File: config.mk
export PLATFORM = asap7
export DESIGN_NAME = decode_pipe
export DESIGN_NICKNAME = d
export VERILOG_FILES = /design/src/rtl/decode_pipe.sv
export SDC_FILE = /design/constraint.sdc
export NUM_CORES = 1
export LEC_CHECK = 0
export BUFFER_PORTS_ARGS = -buffer_cell BUFx2_ASAP7_75t_R
export CORE_ASPECT_RATIO = 0.75
export CORE_UTILIZATION = 49
export CORNER = WC
export CTS_BUF_LIST = BUFx16f_ASAP7_75t_R
export CTS_CLUSTER_SIZE = 30
export DETAILED_ROUTE_END_ITERATION = 10
export PLACE_DENSITY = 0.84
export RECOVER_POWER = 100
export SLEW_MARGIN = 40
export SYNTH_ARGS = -nofsm -noshare
export SYNTH_HDL_FRONTEND = slang
export SYNTH_SLANG_ARGS = --single-unit
File: constraint.sdc
# times in ps, capacitances in fF
create_clock -name clk -period 340 [get_ports clk]
set_input_delay 34 -clock clk [delete_from_list [all_inputs] [get_ports clk]]
set_output_delay 34 -clock clk [all_outputs]
set_load 0.5 [all_outputs]
File: src/rtl/decode_pipe.sv
// ID-stage decode and ID/EX + EX/WB pipeline registers: register-select one-hots,
// ALU control capture, immediate sign-extension and destination tracking.
module decode_pipe (
  input  logic        clk,
  input  logic        reset,
  input  logic [31:0] ibus,
  input  logic        I,
  input  logic [2:0]  S,
  input  logic        Cin,
  input  logic        stall,
  input  logic        flush,
  output logic [31:0] Aselect,
  output logic [31:0] Bselect,
  output logic        ex_I,
  output logic [2:0]  ex_S,
  output logic        ex_Cin,
  output logic [31:0] ex_imm,
  output logic [31:0] ex_Dselect,
  output logic [31:0] wb_Dselect,
  output logic        ex_valid,
  output logic        ex_illegal
);

  localparam logic [2:0] S_UNSUPPORTED = 3'b111;

  logic [4:0]  rs_idx, rt_idx, rd_idx, dest_idx;
  logic [31:0] dest_onehot;
  logic        unused_opcode;

  logic        ex_i_q, ex_i_d;
  logic [2:0]  ex_s_q, ex_s_d;
  logic        ex_cin_q, ex_cin_d;
  logic [31:0] ex_imm_q, ex_imm_d;
  logic [31:0] ex_dsel_q, ex_dsel_d;
  logic        ex_valid_q, ex_valid_d;
  logic        ex_illegal_q, ex_illegal_d;
  logic [31:0] wb_dsel_q, wb_dsel_d;

  assign rs_idx        = ibus[25:21];
  assign rt_idx        = ibus[20:16];
  assign rd_idx        = ibus[15:11];
  assign dest_idx      = I ? rt_idx : rd_idx;
  assign unused_opcode = ^ibus[31:26];

  genvar gi;
  generate
    for (gi = 0; gi < 32; gi++) begin : g_onehot
      assign Aselect[gi]     = (rs_idx == 5'(gi));
      assign Bselect[gi]     = (rt_idx == 5'(gi));
      assign dest_onehot[gi] = (dest_idx == 5'(gi));
    end
  endgenerate

  always_comb begin
    ex_i_d       = ex_i_q;
    ex_s_d       = ex_s_q;
    ex_cin_d     = ex_cin_q;
    ex_imm_d     = ex_imm_q;
    ex_dsel_d    = ex_dsel_q;
    ex_valid_d   = ex_valid_q;
    ex_illegal_d = ex_illegal_q;
    // A stalled EX instruction must not retire twice, so WB sees a bubble.
    wb_dsel_d    = stall ? 32'h0 : ex_dsel_q;

    if (flush) begin
      ex_i_d       = 1'b0;
      ex_s_d       = S_UNSUPPORTED;
      ex_cin_d     = 1'b0;
      ex_imm_d     = 32'h0;
      ex_dsel_d    = 32'h0;
      ex_valid_d   = 1'b0;
      ex_illegal_d = 1'b0;
    end else if (!stall) begin
      ex_i_d       = I;
      ex_s_d       = S;
      ex_cin_d     = Cin;
      ex_imm_d     = {{16{ibus[15]}}, ibus[15:0]};
      ex_valid_d   = 1'b1;
      ex_illegal_d = (S == S_UNSUPPORTED);
      ex_dsel_d    = (S == S_UNSUPPORTED) ? 32'h0 : dest_onehot;
    end
  end

  always_ff @(posedge clk) begin
    if (reset) begin
      ex_i_q       <= 1'b0;
      ex_s_q       <= S_UNSUPPORTED;
      ex_cin_q     <= 1'b0;
      ex_imm_q     <= 32'h0;
      ex_dsel_q    <= 32'h0;
      ex_valid_q   <= 1'b0;
      ex_illegal_q <= 1'b0;
      wb_dsel_q    <= 32'h0;
    end else begin
      ex_i_q       <= ex_i_d;
      ex_s_q       <= ex_s_d;
      ex_cin_q     <= ex_cin_d;
      ex_imm_q     <= ex_imm_d;
      ex_dsel_q    <= ex_dsel_d;
      ex_valid_q   <= ex_valid_d;
      ex_illegal_q <= ex_illegal_d;
      wb_dsel_q    <= wb_dsel_d;
    end
  end

  assign ex_I       = ex_i_q;
  assign ex_S       = ex_s_q;
  assign ex_Cin     = ex_cin_q;
  assign ex_imm     = ex_imm_q;
  assign ex_Dselect = ex_dsel_q;
  assign ex_valid   = ex_valid_q;
  assign ex_illegal = ex_illegal_q;
  assign wb_Dselect = wb_dsel_q;

endmodule

==> metrics.csv, run 1 <==
stage,metric,value,unit
worst_setup_path,Critical R2R Capture,ex_imm[15],
worst_setup_path,CP Data Arrival Time,283,ps
cts,CTS root buffer,BUFx16f,
yosys,post-synthesis compound-gate area fraction,14.4,%
power_and_ir_drop,PD cells,7530,mW/mm2
sta,worst hold margin,31.8,ps
floorplanning,# rows,35,
yosys,post-synthesis register bit count,87,
worst_setup_path,Startpoint Class,flip-flop,
cts,CTS Buf Count,9,
floorplanning,CORE AREA,120,um2
layout,fraction of layout cells with a size suffix above 1,45.1,%
power_and_ir_drop,Lkg Pwr,1.08,uW
layout,final net count,694,
power_and_ir_drop,Internal,434,uW
power_and_ir_drop,VDD IR max,4.96,mV
yosys,"Async S/R FF share, synth",0,%
sta,Tmin final,317,ps
sta,fin crit share,93.1,%
yosys,post-synthesis simple-gate area fraction,26.7,%
yosys,Yosys cell types,30,
yosys,Yosys warning total,1,
worst_setup_path,r2r worst-path depth,2,
drt,wire per inst,1.82,um
worst_setup_path,kind of end point of the critical path,output port,
drt,via density per instance,6.44,
cts,CTS tree,done,
drt,DRT iter0 DRCs,89,
floorplanning,Die W,14.8,um
status,outcome,completed,
job,MaxCap Viol Count,0,
power_and_ir_drop,Sw Share,23.8,%
min_path,Hold WC Path Type,in2reg,
yosys,"Avg Cell Area, Syn",0.120,um2
cts,post-CTS setup buffer count,0,
cts,clock tree sinks,87,
placement,placed cell count,712,
drt,DR DRC count,0,
layout,P&R area growth vs syn,26.8,%
floorplanning,Die Ht,11.6,um
worst_setup_path,reg2reg setup slack,98,ps
cts,clock latency on the worst-skew pair,67,ps
grt,total gr overflow,0,
grt,first-pass GRT wire length,2050,um
power_and_ir_drop,clock power share,47.0,%
grt,vias in the first global route,4358,
yosys,largest family of logic cells by synthesized area,simple AND/OR/NAND/NOR gates,
floorplanning,Initial Utilization,49.9,%
sta,final setup fails,0,
yosys,adder-cell share of the synthesized area,0,%
power_and_ir_drop,Sequential Power Share,43.0,%
placement,Area after DPL,71.9,um2
sta,setup TNS,0,ps
placement,DP HPWL,1050,um
drt,final wirelength,1330,um
worst_setup_path,Critical Path Sink,ex_imm[18],
sta,Worst-Margin Slew,274,ps
grt,All-Layer GR Usage,9.26,%
worst_setup_path,Crit. Startpoint,ex_imm[15],
sta,Final Slew Violations,0,
yosys,syn nets,538,
sta,Clock Skew,4.81,ps
placement,IO Port Bufs,201,
worst_setup_path,Worst Path Max Fanout,18,
drt,vias,4690,
layout,Finished Layout Cells,728,
yosys,Syn Inst Count,497,
layout,number of diodes,0,
grt,pin count of the biggest net entering global routing,33,
yosys,xor/xnor share of the synthesized area,0,%
drt,Final ANT Viol Nets,0,
yosys,post-synthesis sequential area ratio,42.4,%
power_and_ir_drop,P_sw,136,uW
drt,DRT Pass-1 Iters,4,
power_and_ir_drop,Final Power,571,uW
worst_setup_path,required time worst endpoint,306,ps
sta,relative slew slack,14.4,%
cts,Worst-path clk slew,17,ps
layout,fill count,611,
sta,Final Hold Viols,0,
cts,clk buf depth,2,
cts,# H-tree levels,3,
cts,Post-CTS Resized,0,
worst_setup_path,reg2reg start,ex_imm[15],
yosys,Main synth FF type,DFFHQNx1,
sta,RSZ-0062 raised after global routing,false,
yosys,Mapped Area,59.8,um2
floorplanning,die area,171,um2
cts,cts hold-fix bufs,0,
floorplanning,Ports,208,
power_and_ir_drop,combinational fraction of design power,10.0,%
sta,Max Fclk,3160,MHz
worst_setup_path,WS Path Type,reg2out,
layout,fin area,75.9,um2
placement,GP Congestion,0.573,
-- power groups by stage --
stage               clock (uW)  sequential [uW]  combinational [uW]
global placement             0              252                56.7
finish                     268              246                57.2
floorplan                    0              252                45.1
detailed placement           0              252                57.5
CTS                        270              246                57.7
global route               279              245                60.0
-- area by class of cell --
| cell class | instances | area [um2] | area share, % |
|---|---|---|---|
| flip-flops and latches | 87 | 25.4 | 33.4 |
| inverters | 104 | 4.55 | 6.00 |
| clock buffers | 10 | 3.21 | 4.23 |
| clock inverters | 6 | 0.962 | 1.27 |
| multi-input cells | 242 | 24.5 | 32.2 |
| well taps | 70 | 2.04 | 2.69 |
| repair buffers | 209 | 15.3 | 20.1 |
-- synthesized netlist by cell type, types with 5 or more instances --
master,number,area [um2]
INVx1,102,4.46
DFFHQNx1,87,25.4
BUFx2,54,3.94
NOR2x1,51,4.46
AND3x1,32,2.80
OAI22x1,31,4.52
OR2x2,26,2.27
OA211x2,20,2.33
AND2x2,19,1.66
AND4x1,13,1.33
NAND2x1,8,0.700
OR3x1,8,0.700
OR4x1,7,0.714
AO21x2,6,0.612
BUFx3,5,0.437
-- through the flow --
stage | setup slack, ps | utilization (%)
after floorplan | 85.1 | -
after global placement | 41.6 | 60.0
after detailed placement | 35.3 | 60.0
after CTS | 21.5 | 63.5
after global routing | 11.9 | 63.3
final | 23.5 | 63.3
-- worst max-delay path, cell delays in order, from the launching register on --
cell and delay [ps]:
DFFHQNx1 73, INVx1 81, BUFx2 59
-- layer usage --
metal | wire, um | GRT usage (%)
M2 | 477 | 20.0
M3 | 576 | 16.4
M4 | 194 | 6.06
M5 | 80 | 3.56
M6 | 0 | 0
M7 | 0 | 0
-- worst min path at each step --
stage,from,endpoint,slack (ps),cells past startpoint
final,flush,ex_Dselect[30],32,3
after global routing,S[2],ex_S[2],33,3
after CTS,flush,ex_Dselect[30],31,3
after detailed placement,ex_Dselect[30],wb_Dselect[30],80,1
after global placement,ex_Dselect[30],wb_Dselect[30],80,1
after floorplan,flush,ex_Dselect[31],71,3
-- state kept, by name, indices dropped and copies added (netlist names) --
register / flops
ex_I: 1
ex_illegal: 1
ex_imm: 16
ex_Cin: 1
wb_Dselect: 32
ex_Dselect: 32
ex_S: 3
ex_valid: 1
-- cell families (layout without fill, tap and decap cells) --
group / count (synthesis) / after routing
compound gates: 68 / 68
buf+inv: 168 / 329
flops: 87 / 87
simple gates: 174 / 174
-- layout by cell type (no fill, tap or decap) --
cell type,count
AO21x2,3
CKINVDCx8,1
OR5x1,1
BUFx5,1
OA211x2,20
OR4x1,7
NOR2x1,51
AO32x1,3
NAND2x2,1
AND2x2,19
CKINVDCx5p33,1
NAND2x1,10
BUFx2,208
OR4x2,1
OAI22x1,31
BUFx16f,10
OR3x1,8
NOR2x2,2
INVx5,2
NAND3x1,1
AND5x1,2
OR2x2,26
AO21x1,7
OA21x2,1
OAI21x1,3
AND4x1,13
INVx1,105
AND3x1,32
INVx3,1
DFFHQNx1,87
Note: power is estimated with default switching activity, not from simulation.
==> inputs of run 2 (changes only) <==
Settings changed: CELL_PAD_IN_SITES_DETAIL_PLACEMENT set to 0, CELL_PAD_IN_SITES_GLOBAL_PLACEMENT set to 1, CORE_ASPECT_RATIO 0.75 to 0.8, CORE_UTILIZATION 49 to 36.
==> metrics.csv, run 2 (synthesis gave the netlist of run 1 again) <==
stage,metric,value,unit,change
status,outcome,completed,,
cts,CTS tree,done,,
layout,number of diodes,0,,unchanged
sta,RSZ-0062 raised after global routing,false,,
grt,vias in the first global route,4392,,+0.78%
power_and_ir_drop,Lkg Pwr,1.08,uW,about the same
layout,P&R area growth vs syn,27.2,%,
sta,fin crit share,90.0,%,-3.1 points
min_path,Hold Path End,ex_S[0],,
floorplanning,Ports,208,,unchanged
min_path,hold depth,3,,unchanged
job,MaxCap Viol Count,0,,unchanged
drt,Final ANT Viol Nets,0,,unchanged
drt,DRT iter0 DRCs,105,,+18%
cts,clock latency on the worst-skew pair,66,ps,about the same
cts,Post-CTS Resized,0,,unchanged
sta,relative slew slack,12.2,%,-2.2 points
cts,cts hold-fix bufs,0,,unchanged
grt,All-Layer GR Usage,7.51,%,-1.7 points
sta,Worst-Margin Slew,281,ps,+7.02 ps
floorplanning,Die Ht,13.5,um,+17%
placement,pre-CTS setup slack,32.4,ps,-2.93 ps
sta,worst setup margin,34.0,ps,+10.5 ps
worst_setup_path,kind of end point of the critical path,output port,,
floorplanning,Die W,16.4,um,+11%
drt,via density per instance,6.09,,-5.4%
sta,Final Slew Violations,0,,unchanged
grt,first-pass GRT wire length,2140,um,+4.2%
worst_setup_path,Worst Path Max Fanout,18,,unchanged
sta,Final Hold Viols,0,,unchanged
worst_setup_path,WS Path Type,reg2out,,
power_and_ir_drop,PD cells,7520,mW/mm2,about the same
floorplanning,# rows,42,,+20%
cts,Worst-path clk slew,17,ps,about the same
floorplanning,die area,222,um2,+30%
floorplanning,Initial Utilization,36.7,%,-13 points
worst_setup_path,required time worst endpoint,306,ps,about the same
cts,clock tree sinks,87,,unchanged
sta,setup TNS,0,ps,unchanged
grt,pin count of the biggest net entering global routing,33,,unchanged
drt,vias,4528,,-3.5%
min_path,Hold WC Path Type,in2reg,,
layout,most frequent cells in the layout,"BUFx2, INVx1, DFFHQNx1, NOR2x1, AND3x1",,
grt,total gr overflow,0,,unchanged
cts,post-CTS setup buffer count,0,,unchanged
worst_setup_path,Critical R2R Capture,ex_imm[15],,
drt,DRT Pass-1 Iters,4,,unchanged
layout,fill count,843,,+38%
sta,final setup fails,0,,unchanged
drt,final wirelength,1380,um,+4.0%
placement,IO Port Bufs,201,,unchanged
worst_setup_path,Startpoint Class,flip-flop,,
layout,final net count,695,,+0.14%
cts,clk buf depth,2,,unchanged
power_and_ir_drop,VDD IR max,3.57,mV,-28%
drt,DR DRC count,0,,unchanged
worst_setup_path,reg2reg setup slack,104,ps,+6 ps
layout,"most common cell after layout, fill and taps aside",BUFx2,,
placement,GP Congestion,0.556,,-2.9%
cts,CTS root buffer,BUFx16f,,
sta,Tmin final,306,ps,-10.5 ps
min_path,min-delay src,S[0],,
placement,DP HPWL,1090,um,+4.6%
layout,fraction of layout cells with a size suffix above 1,45.2,%,+0.083 points
drt,wire per inst,1.86,um,+1.9%
worst_setup_path,CP Data Arrival Time,272,ps,-11 ps
sta,Clock Skew,4.32,ps,-0.490 ps
floorplanning,CORE AREA,163,um2,+36%
sta,Max Fclk,3270,MHz,+3.4%
worst_setup_path,r2r worst-path depth,2,,unchanged
worst_setup_path,reg2reg start,ex_imm[15],,
cts,CTS Buf Count,9,,unchanged
cts,# H-tree levels,3,,unchanged
placement,Area after DPL,72.4,um2,+0.71%
layout,fin area,76.1,um2,+0.37%
run 2: final cells by class:
class	instances	area (um2)	share of cell area (%)
sequential	87	25.4	33.3
clock inverter	6	0.816	1.07
inverter	104	4.55	5.97
tap	84	2.45	3.22
multi-input combinational	242	24.4	32.0
timing repair buffer	210	15.4	20.2
clock buffer	10	3.21	4.21
run 2: how the worst max path moves through the flow:
stage          cells after the start  slack (ps)              to  startpoint
4_1_cts                            2          29      ex_imm[17]  ex_imm[15]
2_1_floorplan                      3          85      ex_imm[15]  ex_imm[15]
6_report                           2          34      ex_imm[16]  ex_imm[15]
3_3_place_gp                       5          40  ex_Dselect[11]           I
3_5_place_dp                       5          32   ex_Dselect[7]           I
5_1_grt                            2          17      ex_imm[23]  ex_imm[15]
run 2: metal layers:
layer / wire length, um / vias to the layer above / track usage [%]
M3: 541 / 329 / 12.0
M5: 81 / 0 / 2.93
M1: - / 1857 / -
M2: 543 / 2248 / 16.3
M7: 0 / - / 0
M4: 214 / 94 / 6.27
M6: 0 / 0 / 0
run 2: through the flow:
| step | hold slack, ps | std cells | total power [uW] | utilization (%) |
|---|---|---|---|---|
| floorplan | 71.0 | 497 | 297 | - |
| global placement | 80.4 | 727 | 310 | 44.5 |
| detailed placement | 81.4 | 727 | 310 | 44.5 |
| CTS | 29.0 | 743 | 578 | 46.9 |
| global route | 33.5 | 743 | 588 | 46.7 |
| finish | 36.7 | 743 | 573 | 46.7 |
run 2: power by group:
part	internal, uW	leakage [uW]	switching (uW)
registers	244	0.224	1.23
clock network	166	0.0809	103
logic	23.9	0.775	32.7
total	434	1.08	137
run 2: critical path, cell delays in order, from the launching register on:
cell      delay (ps)
DFFHQNx1          72
INVx1             77
BUFx2             57
